### config.mk
export PLATFORM = ihp-sg13g2
export DESIGN_NAME = sr_serial_tx_ctrl_flat
export DESIGN_NICKNAME = d
export VERILOG_FILES = /design/src/rtl/sr_serial_tx_ctrl_if.sv /design/src/rtl/sr_serial_tx_ctrl.sv /design/src/flat_wrapper.sv
export SDC_FILE = /design/constraint.sdc
export NUM_CORES = 1
export LEC_CHECK = 0
export ABC_AREA = 1
export BUFFER_PORTS_ARGS = -buffer_cell sg13g2_buf_4
export CAP_MARGIN = 10
export CORE_MARGIN = 20
export CORE_UTILIZATION = 35
export DETAILED_ROUTE_END_ITERATION = 8
export GPL_TIMING_DRIVEN = 0
export PLACE_DENSITY_LB_ADDON = 0.05
export SLEW_MARGIN = 20
export SYNTH_ARGS = -nofsm -noshare
export SYNTH_HDL_FRONTEND = slang
export SYNTH_SLANG_ARGS = --single-unit
### constraint.sdc
create_clock -name clk -period 0.9 [get_ports clk]
set_input_delay 0.09 -clock clk [delete_from_list [all_inputs] [get_ports clk]]
set_output_delay 0.09 -clock clk [all_outputs]
set_load 0.02 [all_outputs]
### src/rtl/sr_serial_tx_ctrl_if.sv
`default_nettype none
// +----------------------------------------------------------------------------+
// | Module   : sr_serial_tx_ctrl_if                                            |
// | Brief    : Word-accept handshake between a source and sr_serial_tx_ctrl.   |
// | Revision : 1.0                                                             |
// +----------------------------------------------------------------------------+
interface sr_serial_tx_ctrl_if #(
    parameter int N = 8
);
    logic         in_valid;
    logic         in_ready;
    logic [N-1:0] in_data;
    logic         msb_first;

    modport master (
        output in_valid,
        output in_data,
        output msb_first,
        input  in_ready
    );

    modport slave (
        input  in_valid,
        input  in_data,
        input  msb_first,
        output in_ready
    );
endinterface
`default_nettype wire

### src/rtl/sr_serial_tx_ctrl.sv
`default_nettype none
// +----------------------------------------------------------------------------+
// | Module   : sr_serial_tx_ctrl                                               |
// | Brief    : Loads a word into a universal shift register and shifts it out  |
// |            as a timed serial stream, LSB- or MSB-first.                    |
// | Revision : 1.0                                                             |
// +----------------------------------------------------------------------------+
module sr_serial_tx_ctrl #(
    parameter int   N            = 8,
    parameter int   CLKS_PER_BIT = 4,
    parameter logic IDLE_LVL     = 1'b1
) (
    input  wire logic                  clk,
    input  wire logic                  clear,
    sr_serial_tx_ctrl_if.slave         in_if,
    input  wire logic [N-1:0]          sr_Q,
    output logic      [$clog2(N)-1:0]  sr_S,
    output logic      [N-1:0]          sr_D,
    output logic                       sr_MSBin,
    output logic                       sr_LSBin,
    output logic                       tx_bit,
    output logic                       tx_active,
    output logic                       frame_done
);

    localparam int c_SW = $clog2(N);
    localparam int c_CW = $clog2(N);
    localparam int c_BW = (CLKS_PER_BIT > 1) ? $clog2(CLKS_PER_BIT) : 1;

    localparam logic [c_SW-1:0] c_S_HOLD = c_SW'(0);
    localparam logic [c_SW-1:0] c_S_LOAD = c_SW'(1);
    localparam logic [c_SW-1:0] c_S_SHR  = c_SW'(2);
    localparam logic [c_SW-1:0] c_S_SHL  = c_SW'(3);

    typedef enum logic [1:0] {
        ST_IDLE  = 2'd0,
        ST_LOAD  = 2'd1,
        ST_SHIFT = 2'd2
    } state_t;

    state_t            r_state;
    logic [c_CW-1:0]   r_bit_cnt;
    logic [c_BW-1:0]   r_baud_cnt;
    logic [N-1:0]      r_data;
    logic              r_dir;

    logic              w_bit_end;
    logic              w_last_bit;
    logic              w_unused_q;

    assign w_bit_end  = (r_baud_cnt == c_BW'(CLKS_PER_BIT - 1));
    assign w_last_bit = (r_bit_cnt == c_CW'(N - 1));
    // Only the end bits of Q reach tx_bit; the rest is deliberately ignored.
    assign w_unused_q = ^sr_Q;

    always_ff @(posedge clk or posedge clear) begin
        if (clear) begin
            r_state    <= ST_IDLE;
            r_bit_cnt  <= '0;
            r_baud_cnt <= '0;
            r_data     <= '0;
            r_dir      <= 1'b0;
        end else begin
            case (r_state)
                ST_IDLE: begin
                    if (in_if.in_valid) begin
                        r_data  <= in_if.in_data;
                        r_dir   <= in_if.msb_first;
                        r_state <= ST_LOAD;
                    end
                end
                ST_LOAD: begin
                    r_baud_cnt <= '0;
                    r_bit_cnt  <= '0;
                    r_state    <= ST_SHIFT;
                end
                ST_SHIFT: begin
                    if (w_bit_end) begin
                        r_baud_cnt <= '0;
                        if (w_last_bit) begin
                            r_state <= ST_IDLE;
                        end else begin
                            r_bit_cnt <= r_bit_cnt + 1'b1;
                        end
                    end else begin
                        r_baud_cnt <= r_baud_cnt + 1'b1;
                    end
                end
                default: r_state <= ST_IDLE;
            endcase
        end
    end

    always_comb begin
        sr_S = c_S_HOLD;
        case (r_state)
            ST_LOAD:  sr_S = c_S_LOAD;
            ST_SHIFT: begin
                // The final bit is held, never shifted past.
                if (w_bit_end && !w_last_bit) begin
                    sr_S = r_dir ? c_S_SHL : c_S_SHR;
                end
            end
            default:  sr_S = c_S_HOLD;
        endcase
    end

    // State is already IDLE during clear, so readiness must also be masked by it.
    assign in_if.in_ready = (r_state == ST_IDLE) && !clear;
    assign sr_D           = r_data;
    assign sr_MSBin       = IDLE_LVL;
    assign sr_LSBin       = IDLE_LVL;
    assign tx_active      = (r_state == ST_SHIFT);
    assign tx_bit         = (r_state == ST_SHIFT) ? (r_dir ? sr_Q[N-1] : sr_Q[0]) : IDLE_LVL;
    assign frame_done     = (r_state == ST_SHIFT) && w_bit_end && w_last_bit;

endmodule
`default_nettype wire

### src/flat_wrapper.sv
// flat-port wrapper written by rule: the top's interface ports become plain ports
module sr_serial_tx_ctrl_flat 
#(
    parameter int   N            = 8,
    parameter int   CLKS_PER_BIT = 4,
    parameter logic IDLE_LVL     = 1'b1
)
  (clk, clear, sr_Q, sr_S, sr_D, sr_MSBin, sr_LSBin, tx_bit, tx_active, frame_done, in_if_in_valid, in_if_in_data, in_if_msb_first, in_if_in_ready);
  sr_serial_tx_ctrl_if #(.N(N)) in_if_i ();
  input  wire logic clk;
  input  wire logic clear;
  input  wire logic [N-1:0] sr_Q;
  output logic      [$clog2(N)-1:0] sr_S;
  output logic      [N-1:0] sr_D;
  output logic sr_MSBin;
  output logic sr_LSBin;
  output logic tx_bit;
  output logic tx_active;
  output logic frame_done;
  input wire logic [$bits(in_if_i.in_valid)-1:0] in_if_in_valid;
  input wire logic [$bits(in_if_i.in_data)-1:0] in_if_in_data;
  input wire logic [$bits(in_if_i.msb_first)-1:0] in_if_msb_first;
  output wire logic [$bits(in_if_i.in_ready)-1:0] in_if_in_ready;
  assign in_if_i.in_valid = in_if_in_valid;
  assign in_if_i.in_data = in_if_in_data;
  assign in_if_i.msb_first = in_if_msb_first;
  assign in_if_in_ready = in_if_i.in_ready;
  sr_serial_tx_ctrl #(.N(N), .CLKS_PER_BIT(CLKS_PER_BIT), .IDLE_LVL(IDLE_LVL)) u_core (.clk(clk), .clear(clear), .in_if(in_if_i), .sr_Q(sr_Q), .sr_S(sr_S), .sr_D(sr_D), .sr_MSBin(sr_MSBin), .sr_LSBin(sr_LSBin), .tx_bit(tx_bit), .tx_active(tx_active), .frame_done(frame_done));
endmodule
==> flow_summary_export.csv, run 1 <==
group,metric,value,unit
yosys,yosysSeqAreaShare,0.551,
detailed_routing,vias_per_cell,4.83,
flow_run,drv_cap,0,
clocking,tritoncts,"built",
pwr,power.total,3.27,mW
timing,slew_viol_final,0,
detailed_routing,drc_errors,0,
final_layout,final_cell_area,0.00215,sq mm
global_route,grt_max_degree,9,
timing,fmax,1040,MHz
global_route,overflow,0,
floorplanning,tap_cells,0,
yosys,syn_inst,82,
placement,dp_hpwl,2170,um
pwr,irDropWorstVdd,10.6,mV
timing,setup_slack,-64.9,ps
outcome,violations,"negative setup slack",
critical_path,worstPathMaxFanout,3,
floorplanning,die_h,104,um
yosys,yosys_warnings,1,
global_route,grt_pass1_wl,4600,um
timing,period_minus_slack,965,ps
clocking,clock-sinks,16,
min_path,min_from,"in_if_msb_first",
placement,post-place-ws,-101,ps
pwr,p_leak,122,nW
min_path,worstHoldPathCells,3,
clocking,clk_latency,180,ps
timing,fin_crit_sh,1.07,
yosys,synth_area,0.00142,sq mm
clocking,cts_hold_buffers,0,
floorplanning,fp.coreArea,0.00383,sq mm
timing,fin_hold_ws,81.7,ps
final_layout,fin_nets,161,
clocking,cts_buffers,5,
detailed_routing,wl_metal2,1640,um
critical_path,r2r_start,"u_core.r_state[0]",
timing,fin_worst_skew,2.56,ps
placement,placed_cell_area,0.00184,sq mm
global_route,antenna_found_initial,0,
outcome,status,"finished, violations left",
detailed_routing,wl_metal3,1240,um
timing,tightestPinTransition,228,ps
placement,dp.cells,113,
final_layout,drive_gt1_frac,0.468,
detailed_routing,wirelength,2990,um
placement,port_buffers,27,
clocking,cts.htree.levels,2,
critical_path,cp.arrival,870,ps
final_layout,area_growth,51.0,%
yosys,syn_avg_cell_area,17.3,sq um
clocking,cts_max_path_buffers,2,
timing,setup_violations,11,
detailed_routing,vias,671,
floorplanning,dieArea,0.0108,sq mm
floorplanning,rows,16,
pwr,power_density,1520,mW/mm^2
critical_path,cp-end-kind,"primary output",
timing,maxSlewHeadroom,0.909,
floorplanning,die_x,104,um
critical_path,reg2regPathDepth,10,
final_layout,finalNonFillerCells,139,
global_route,grt_pass1_vias,715,
yosys,synth.distinct_cells,20,
final_layout,mostFrequentLayoutCell,"buf_4",
critical_path,critical_path_required,810,ps
final_layout,mostFrequentLayoutCells,"buf_4, buf_1, buf_2",
detailed_routing,avgRoutedWirePerCell,21.5,um
placement,place_congestion,0.523,
floorplanning,initial_core_util,0.371,
timing,drv_fanout,0,
critical_path,setup.worst_path.class,"reg2out",
yosys,ys_ff_latch,16,
floorplanning,ios,37,
clocking,clk_pin_slew,50,ps
final_layout,antenna_cells,0,
timing,rsz0062_at_grt,"yes",
global_route,grt_usage,0.0421,
timing,hold_viol,0,
critical_path,startpoint,"u_core.r_state[0]",
detailed_routing,metal4_length,112,um
min_path,hold_path.class,"in2reg",
detailed_routing,ant_nets,0,
clocking,ctsRootBufferMaster,"buf_2",
detailed_routing,first_pass_iters,4,
critical_path,cp-start-kind,"flip-flop",
detailed_routing,first_iter_violations,25,
==> stage by stage <==
stage | TNS (ps) | utilization
finish | -241 | 0.561
global route | -1170 | 0.561
CTS | -49.3 | 0.532
detailed placement | -690 | 0.481
global placement | -3.79 | 0.475
floorplan | 0 | -
==> synth_stat cells <==
library cell  instances  area share
tiehi                 1      0.0051
nor2_1                5       0.026
nand2b_2              1       0.010
nand3_1               6       0.038
o21ai_1               2       0.013
inv_2                 2       0.010
nor3_1                5       0.032
a21oi_1               2       0.013
mux2_1                8        0.10
nor2_2                3       0.023
nand2_2               5       0.038
buf_4                 1       0.010
dfrbpq_1             16        0.55
nand2_1              11       0.056
inv_4                 1      0.0077
buf_1                 3       0.015
nor2b_1               3       0.019
tielo                 1      0.0051
nand2b_1              1      0.0064
inv_1                 5       0.019
==> logic make-up after synthesis <==
kind of cell | count (synthesis) | share of synthesized area
other | 2 | 0.0102
muxes | 8 | 0.102
DFF | 16 | 0.551
buffers and inverters | 12 | 0.0625
AOI/OAI and AO/OA | 4 | 0.0255
and+or+nand+nor | 40 | 0.249
==> worst max-delay path, stage by stage (launching register included) <==
cell and delay, ps:
dfrbpq_2 200, inv_4 30, nand2_2 50, nor2_2 80, nand2_2 70, buf_2 90
buf_8 70, inv_4 30, buf_8 70
==> flip-flops by register name, summed over array words and instances, names as in the netlist <==
register / cells
u_core.r_state: 2
u_core.r_dir: 1
u_core.r_baud_cnt: 2
u_core.sr_D: 8
u_core.r_bit_cnt: 3
==> worst paths after layout <==
check	end	slack [ps]
setup / recovery	sr_S[1]	-60
hold / removal	u_core.r_dir	80
setup reg to reg	u_core.r_bit_cnt[1]	-20
hold reg to reg	u_core.r_baud_cnt[0]	310
max in group asynchronous	u_core.sr_D[7]	220
min in group asynchronous	u_core.sr_D[6]	130
==> layout make-up <==
cell class | instances | area, sq um
Timing Repair Buffer | 51 | 646
Tie cell | 3 | 21.8
Clock buffer | 5 | 45.4
Inverter | 8 | 58.1
Buffer | 4 | 36.3
Fill cell | 217 | 1680
Sequential cell | 16 | 795
Multi-Input combinational cell | 52 | 546
==> layer usage <==
metal   global-route usage  vias to the layer above  part of all wire
Metal5                   0                        -                 0
Metal1                   -                      383                 -
Metal4                   0                        0             0.037
Metal3              0.0676                       18              0.41
Metal2               0.106                      270              0.55
==> timing repair <==
item                       in CTS  in global routing
pin swaps                       4                  5
setup buffers                  14                  9
setup endpoints to repair      11                 17
resized for setup              14                 11
==> where the power goes <==
part	switching, mW	internal [mW]
Combinational	0.627	0.820
Clock	0.143	0.110
Sequential	0.140	1.43
Total	0.910	2.36
No activity file was read; power rests on OpenSTA's default activity.
==> run 2: changes to the inputs <==
Settings changed: BUFFER_PORTS_ARGS -buffer_cell sg13g2_buf_4 to default, DONT_BUFFER_PORTS from default to 1.
==> run 2 against run 1 <==
  * The flow still finishes with violations (negative setup slack)
  * Largest power group unchanged
  * Sequential share of layout area rose by 11 points
  * Highest routed layer unchanged
  * Flip-flop and latch count unchanged
  * Setup slack better by 8.2 ps
  * Power is 15% lower
  * Critical endpoint is now sr_S[0]
  * Combinational power shrank 42%
  * Worst hold slack got worse by 56 ps
  * First-iteration DRC count up 64%
  * Critical path depth is 3 lower
  * Register-to-register slack better by 40 ps
==> flow_summary_export.csv, run 2 (synthesis results as in run 1) <==
group,metric,value,unit
clocking,cts_buffers,5,
clocking,clock-sinks,16,
critical_path,setup.worst_path.class,"reg2out",
flow_run,drv_cap,0,
final_layout,drive_gt1_frac,0.311,
global_route,grt_pass1_vias,598,
floorplanning,initial_core_util,0.371,
timing,hold_viol,0,
global_route,grt_pass1_wl,4100,um
pwr,power_density,1680,mW/mm^2
final_layout,largest_register_ffs,8,
timing,setup_violations,2,
placement,port_buffers,0,
clocking,cts_max_path_buffers,2,
floorplanning,dieArea,0.0108,sq mm
outcome,status,"finished, violations left",
clocking,cts.htree.levels,2,
detailed_routing,first_iter_violations,41,
timing,setup_slack,-56.7,ps
floorplanning,die_x,104,um
timing,rsz0062_at_grt,"yes",
global_route,grt_usage,0.0383,
placement,place_congestion,0.523,
critical_path,cp-start-kind,"flip-flop",
pwr,irDropWorstVdd,9.74,mV
outcome,violations,"negative setup slack",
timing,fin_hold_ws,25.5,ps
detailed_routing,wirelength,2680,um
timing,fin_crit_sh,1.06,
final_layout,fin_nets,125,
placement,dp_hpwl,2020,um
min_path,hold_path.class,"in2reg",
timing,drv_fanout,0,
global_route,overflow,0,
detailed_routing,ant_nets,0,
critical_path,cp.arrival,870,ps
clocking,clk_latency,180,ps
floorplanning,fp.coreArea,0.00383,sq mm
pwr,p_leak,142,nW
timing,tightestPinTransition,286,ps
floorplanning,die_h,104,um
critical_path,r2r_setup_slack,20,ps
timing,period_minus_slack,957,ps
floorplanning,rows,16,
final_layout,area_growth,16.8,%
clocking,tritoncts,"built",
timing,fmax,1050,MHz
detailed_routing,vias,568,
detailed_routing,avgRoutedWirePerCell,26.0,um
detailed_routing,vias_per_cell,5.51,
detailed_routing,first_pass_iters,4,
critical_path,cp-end-kind,"primary output",
detailed_routing,drc_errors,0,
critical_path,critical_path_required,810,ps
timing,maxSlewHeadroom,0.886,
floorplanning,tap_cells,0,
placement,dp.cells,86,
critical_path,worstPathMaxFanout,3,
global_route,antenna_found_initial,0,
final_layout,mostFrequentLayoutCells,"buf_1, nand2_1, dfrbpq_1",
final_layout,antenna_cells,0,
placement,post-place-ws,-81.6,ps
global_route,grt_max_degree,9,
final_layout,finalNonFillerCells,103,
timing,slew_viol_final,0,
final_layout,fin_util,0.434,
clocking,clk_pin_slew,50,ps
final_layout,mostFrequentLayoutCell,"buf_1",
floorplanning,ios,37,
timing,fin_worst_skew,6.09,ps
clocking,ctsRootBufferMaster,"buf_2",
run 2: cell types whose count changed in the layout (fill, tap and decap cells not counted):
| cell | before | now |
|---|---|---|
| inv_4 | 2 | 1 |
| buf_4 | 26 | 1 |
| nand2_2 | 7 | 6 |
| nor2_2 | 4 | 3 |
| nor3_2 | 0 | 2 |
| buf_1 | 17 | 14 |
| nor3_1 | 5 | 3 |
| nor2_1 | 4 | 5 |
| buf_2 | 12 | 7 |
| nand2_1 | 9 | 10 |
| buf_8 | 5 | 2 |
| inv_8 | 0 | 1 |
run 2: metal layers:
layer   GRT usage  vias up  wire, um
Metal1          -      313         -
Metal2     0.0907      245      1400
Metal3     0.0655       10      1240
Metal4          0        0        47
Metal5          0        -         0
run 2: area by class of cell:
cell class / count / area (sq um)
inverter: 8 / 65.3
clock buffer: 5 / 45.4
tie: 3 / 21.8
multi-input combinational: 52 / 553
fill: 247 / 2170
sequential: 16 / 795
timing repair buffer: 15 / 145
buffer: 4 / 36.3
run 2: worst paths after layout:
check / startpoint / to / cells past startpoint
min in group asynchronous: clear / u_core.sr_D[6] / 1
max in group asynchronous: clear / u_core.sr_D[0] / 3
min reg2reg: u_core.r_baud_cnt[0] / u_core.r_baud_cnt[0] / 1
min: in_if_msb_first / u_core.r_dir / 2
max reg2reg: u_core.r_state[0] / u_core.sr_D[0] / 6
max: u_core.r_state[0] / sr_S[0] / 5
run 2: critical path: stages, from the launching register on:
cell and delay (ps):
dfrbpq_2 210, inv_4 30, nand2_2 50, nor2_2 70, nand2_2 70, o21ai_1 250
run 2: through the flow:
| stage | TNS, ps | power, mW | instance area [sq um] |
|---|---|---|---|
| after global placement | -42.1 | 2.35 | 1430 |
| final | -109 | 2.79 | 1660 |
| after global routing | -492 | 2.97 | 1660 |
| after detailed placement | -554 | 2.36 | 1450 |
| after floorplan | 0 | 2.20 | 1430 |
| after CTS | -245 | 2.73 | 1600 |
run 2: power breakdown:
group	internal, mW	switching [mW]
combinational	0.414	0.427
sequential	1.43	0.262
clock	0.110	0.146
total	1.96	0.835
run 2: timing repair:
action,in CTS,in global routing
gates resized for setup,11,8
endpoints found under the hold margin,0,0
pin swaps,5,7
cloned,0,0
hold buffers,0,0
setup endpoints to repair,11,12
setup buffers,8,4
==> run 3: changes to the inputs <==
Settings changed: ABC_AREA 1 to default.
==> run 3 against run 2 <==
  * The run still ends with negative setup slack unresolved
  * Critical endpoint unchanged
  * Clock-buffer cell count is 3 higher
  * First-iteration DRC count is 4.9% higher
  * Maximum frequency is 8.1% lower
  * Global-route usage is 0.10 points higher
  * Highest routed layer unchanged
  * Power is 6.0% lower
  * Area after synthesis is 4.8% lower
  * Combinational power is 19% lower
  * Final area is 2.9% lower
  * Critical path depth is 1 lower
  * Worst hold slack worse by 3.9 ps
==> flow_summary_export.csv, run 3 <==
group,metric,value,unit
yosys,yosys.area.top_type,"dfrbpq_1",
timing,setup_slack,-141,ps
timing,fin_setup_tns,-169,ps
yosys,ys_ff_latch,16,
detailed_routing,vias_per_cell,5.78,
critical_path,r2r_setup_slack,20,ps
critical_path,cpPeakStageDelay,230,ps
min_path,min_from,"in_if_in_data[3]",
detailed_routing,vias,538,
floorplanning,initial_core_util,0.386,
yosys,synth_area_leaders,"dfrbpq_1, mux2_1, nand2_1, inv_1, nand3_1",
yosys,synth.distinct_cells,23,
yosys,syn_avg_cell_area,19.6,sq um
final_layout,drive_gt1_frac,0.247,
placement,place_congestion,0.509,
yosys,synth.top_cells.by_count,"dfrbpq_1, mux2_1, inv_1, nand2_1",
global_route,grt_pass1_wl,4140,um
final_layout,mostFrequentLayoutCells,"buf_1, mux2_1, dfrbpq_1",
timing,slew_viol_final,0,
critical_path,cp.arrival,950,ps
timing,rsz0062_at_grt,"yes",
critical_path,worstPathMaxFanout,4,
flow_run,drv_cap,0,
yosys,synth_area,0.00135,sq mm
placement,dp_hpwl,1980,um
critical_path,cp_cell_sequence,"nand2b_2, inv_4, and4_2, a21o_2",
floorplanning,die_h,102,um
final_layout,fill_cells,202,
clocking,cts_buffers,5,
critical_path,cp-end-kind,"primary output",
critical_path,r2r_end,"u_core.sr_D[6]",
global_route,grt_pass1_vias,563,
detailed_routing,wl_metal2,1500,um
critical_path,reg2regPathDepth,6,
global_route,grt_usage,0.0393,
detailed_routing,avgRoutedWirePerCell,28.9,um
detailed_routing,ant_nets,0,
yosys,yosysMostFrequentCell,"dfrbpq_1",
final_layout,largest_register_ffs,8,
min_path,min_to,"u_core.sr_D[3]",
pwr,power_density,1630,mW/mm^2
timing,maxSlewHeadroom,0.905,
clocking,clock-sinks,16,
floorplanning,fp.coreArea,0.00351,sq mm
floorplanning,rows,15,
placement,dp.cells,74,
clocking,clk_latency,200,ps
detailed_routing,first_iter_violations,43,
floorplanning,dieArea,0.0104,sq mm
placement,port_buffers,0,
global_route,antenna_found_initial,0,
global_route,grt_max_degree,9,
global_route,overflow,0,
critical_path,path_delay_family,"simple AND/OR/NAND/NOR gates",
timing,tightestPinTransition,238,ps
critical_path,cp_num_buf_inv,1,
critical_path,setup.worst_path.class,"reg2out",
outcome,violations,"negative setup slack",
clocking,cts.htree.levels,2,
min_path,worstHoldPathCells,1,
yosys,synth_top_area_frac,0.579,
final_layout,area_growth,19.2,%
yosys,yosys_warnings,1,
floorplanning,ios,37,
clocking,clk_pin_slew,50,ps
yosys,ys.flop_type,"dfrbpq_1",
timing,drv_fanout,0,
min_path,hold_path.class,"in2reg",
final_layout,finalNonFillerCells,93,
detailed_routing,wirelength,2690,um
pwr,irDropWorstVdd,10.5,mV
detailed_routing,metal4_length,8,um
clocking,ctsRootBufferMaster,"buf_2",
detailed_routing,first_pass_iters,3,
outcome,status,"finished, violations left",
timing,hold_viol,0,
placement,post-place-ws,-214,ps
timing,period_minus_slack,1040,ps
timing,fmax,961,MHz
detailed_routing,drc_errors,0,
critical_path,r2r_start,"u_core.r_state[1]",
clocking,tritoncts,"built",
timing,fin_crit_sh,1.16,
pwr,p_leak,128,nW
final_layout,mostFrequentLayoutCell,"buf_1",
final_layout,antenna_cells,0,
final_layout,fin_nets,112,
critical_path,cp-start-kind,"flip-flop",
clocking,cts_max_path_buffers,2,
timing,fin_worst_skew,12.6,ps
critical_path,critical_path_required,810,ps
yosys,yosysSeqAreaShare,0.579,
critical_path,worst_path_max_delay_cell,"and4_2",
floorplanning,tap_cells,0,
floorplanning,die_x,102,um
detailed_routing,wl_metal3,1180,um
yosys,syn_inst,69,
timing,setup_violations,2,
-- run 3: changes by cell type after synthesis, moves of 3 or more --
cell     before  now
nor2_2        3    0
nor2_1        5    1
nand2_1      11    6
nand2_2       5    0
nand3_1       6    3
nor2b_1       3    0
-- run 3: what timing repair did --
| action | CTS | global route |
|---|---|---|
| setup buffers | 4 | 8 |
| setup endpoints to repair | 15 | 16 |
| resized for setup | 8 | 10 |
| pin swaps | 1 | 3 |
| hold buffers | 0 | 1 |
| endpoints found under the hold margin | 0 | 1 |
-- run 3: worst max path at each step --
stage,start,to,slack (ps),depth (start not counted)
floorplan,u_core.r_state[0],u_core.r_bit_cnt[0],-10,4
global placement,u_core.r_state[0],u_core.r_bit_cnt[0],-90,4
detailed placement,u_core.r_state[0],u_core.r_bit_cnt[0],-210,5
CTS,u_core.r_state[0],sr_S[0],-240,5
global route,u_core.r_state[0],sr_S[0],-210,4
finish,u_core.r_state[0],sr_S[0],-140,4
-- run 3: cell families after synthesis --
group / Yosys count / share of synthesized area
AND/OR/NAND/NOR: 23 / 0.165
flip-flops: 16 / 0.579
buffers and inverters: 11 / 0.0550
multiplexers: 10 / 0.134
AO/OA/AOI/OAI: 7 / 0.0563
other: 2 / 0.0107
-- run 3: where the power goes --
part / switching, mW / internal [mW]
combinational: 0.314 / 0.364
clock: 0.171 / 0.147
sequential: 0.246 / 1.38
total: 0.731 / 1.90
-- run 3: layout make-up --
class                   instances  area [sq um]  area share
inverters                       7          45.4      0.0281
repair buffers                 15           152      0.0945
tie cells                       3          21.8      0.0135
flip-flops and latches         16           795       0.493
clock buffers                   8          67.1      0.0416
multi-input cells              40           501       0.310
plain buffers                   4          30.8      0.0191
-- run 3: layer usage --
layer | share of wire | vias up | track usage
Metal5 | 0 | - | 0
Metal3 | 0.44 | 4 | 0.0609
Metal4 | 0.0030 | 0 | 0
Metal1 | - | 287 | -
Metal2 | 0.56 | 247 | 0.102
-- run 3: stage by stage --
stage,hold slack [ps],cell area [sq um],util,total power [mW]
after floorplan,221,1360,-,2.03
after global placement,223,1360,0.388,2.16
after detailed placement,223,1390,0.396,2.18
after CTS,14.4,1530,0.437,2.58
after global routing,-3.76,1610,0.459,2.77
final,21.6,1610,0.459,2.63
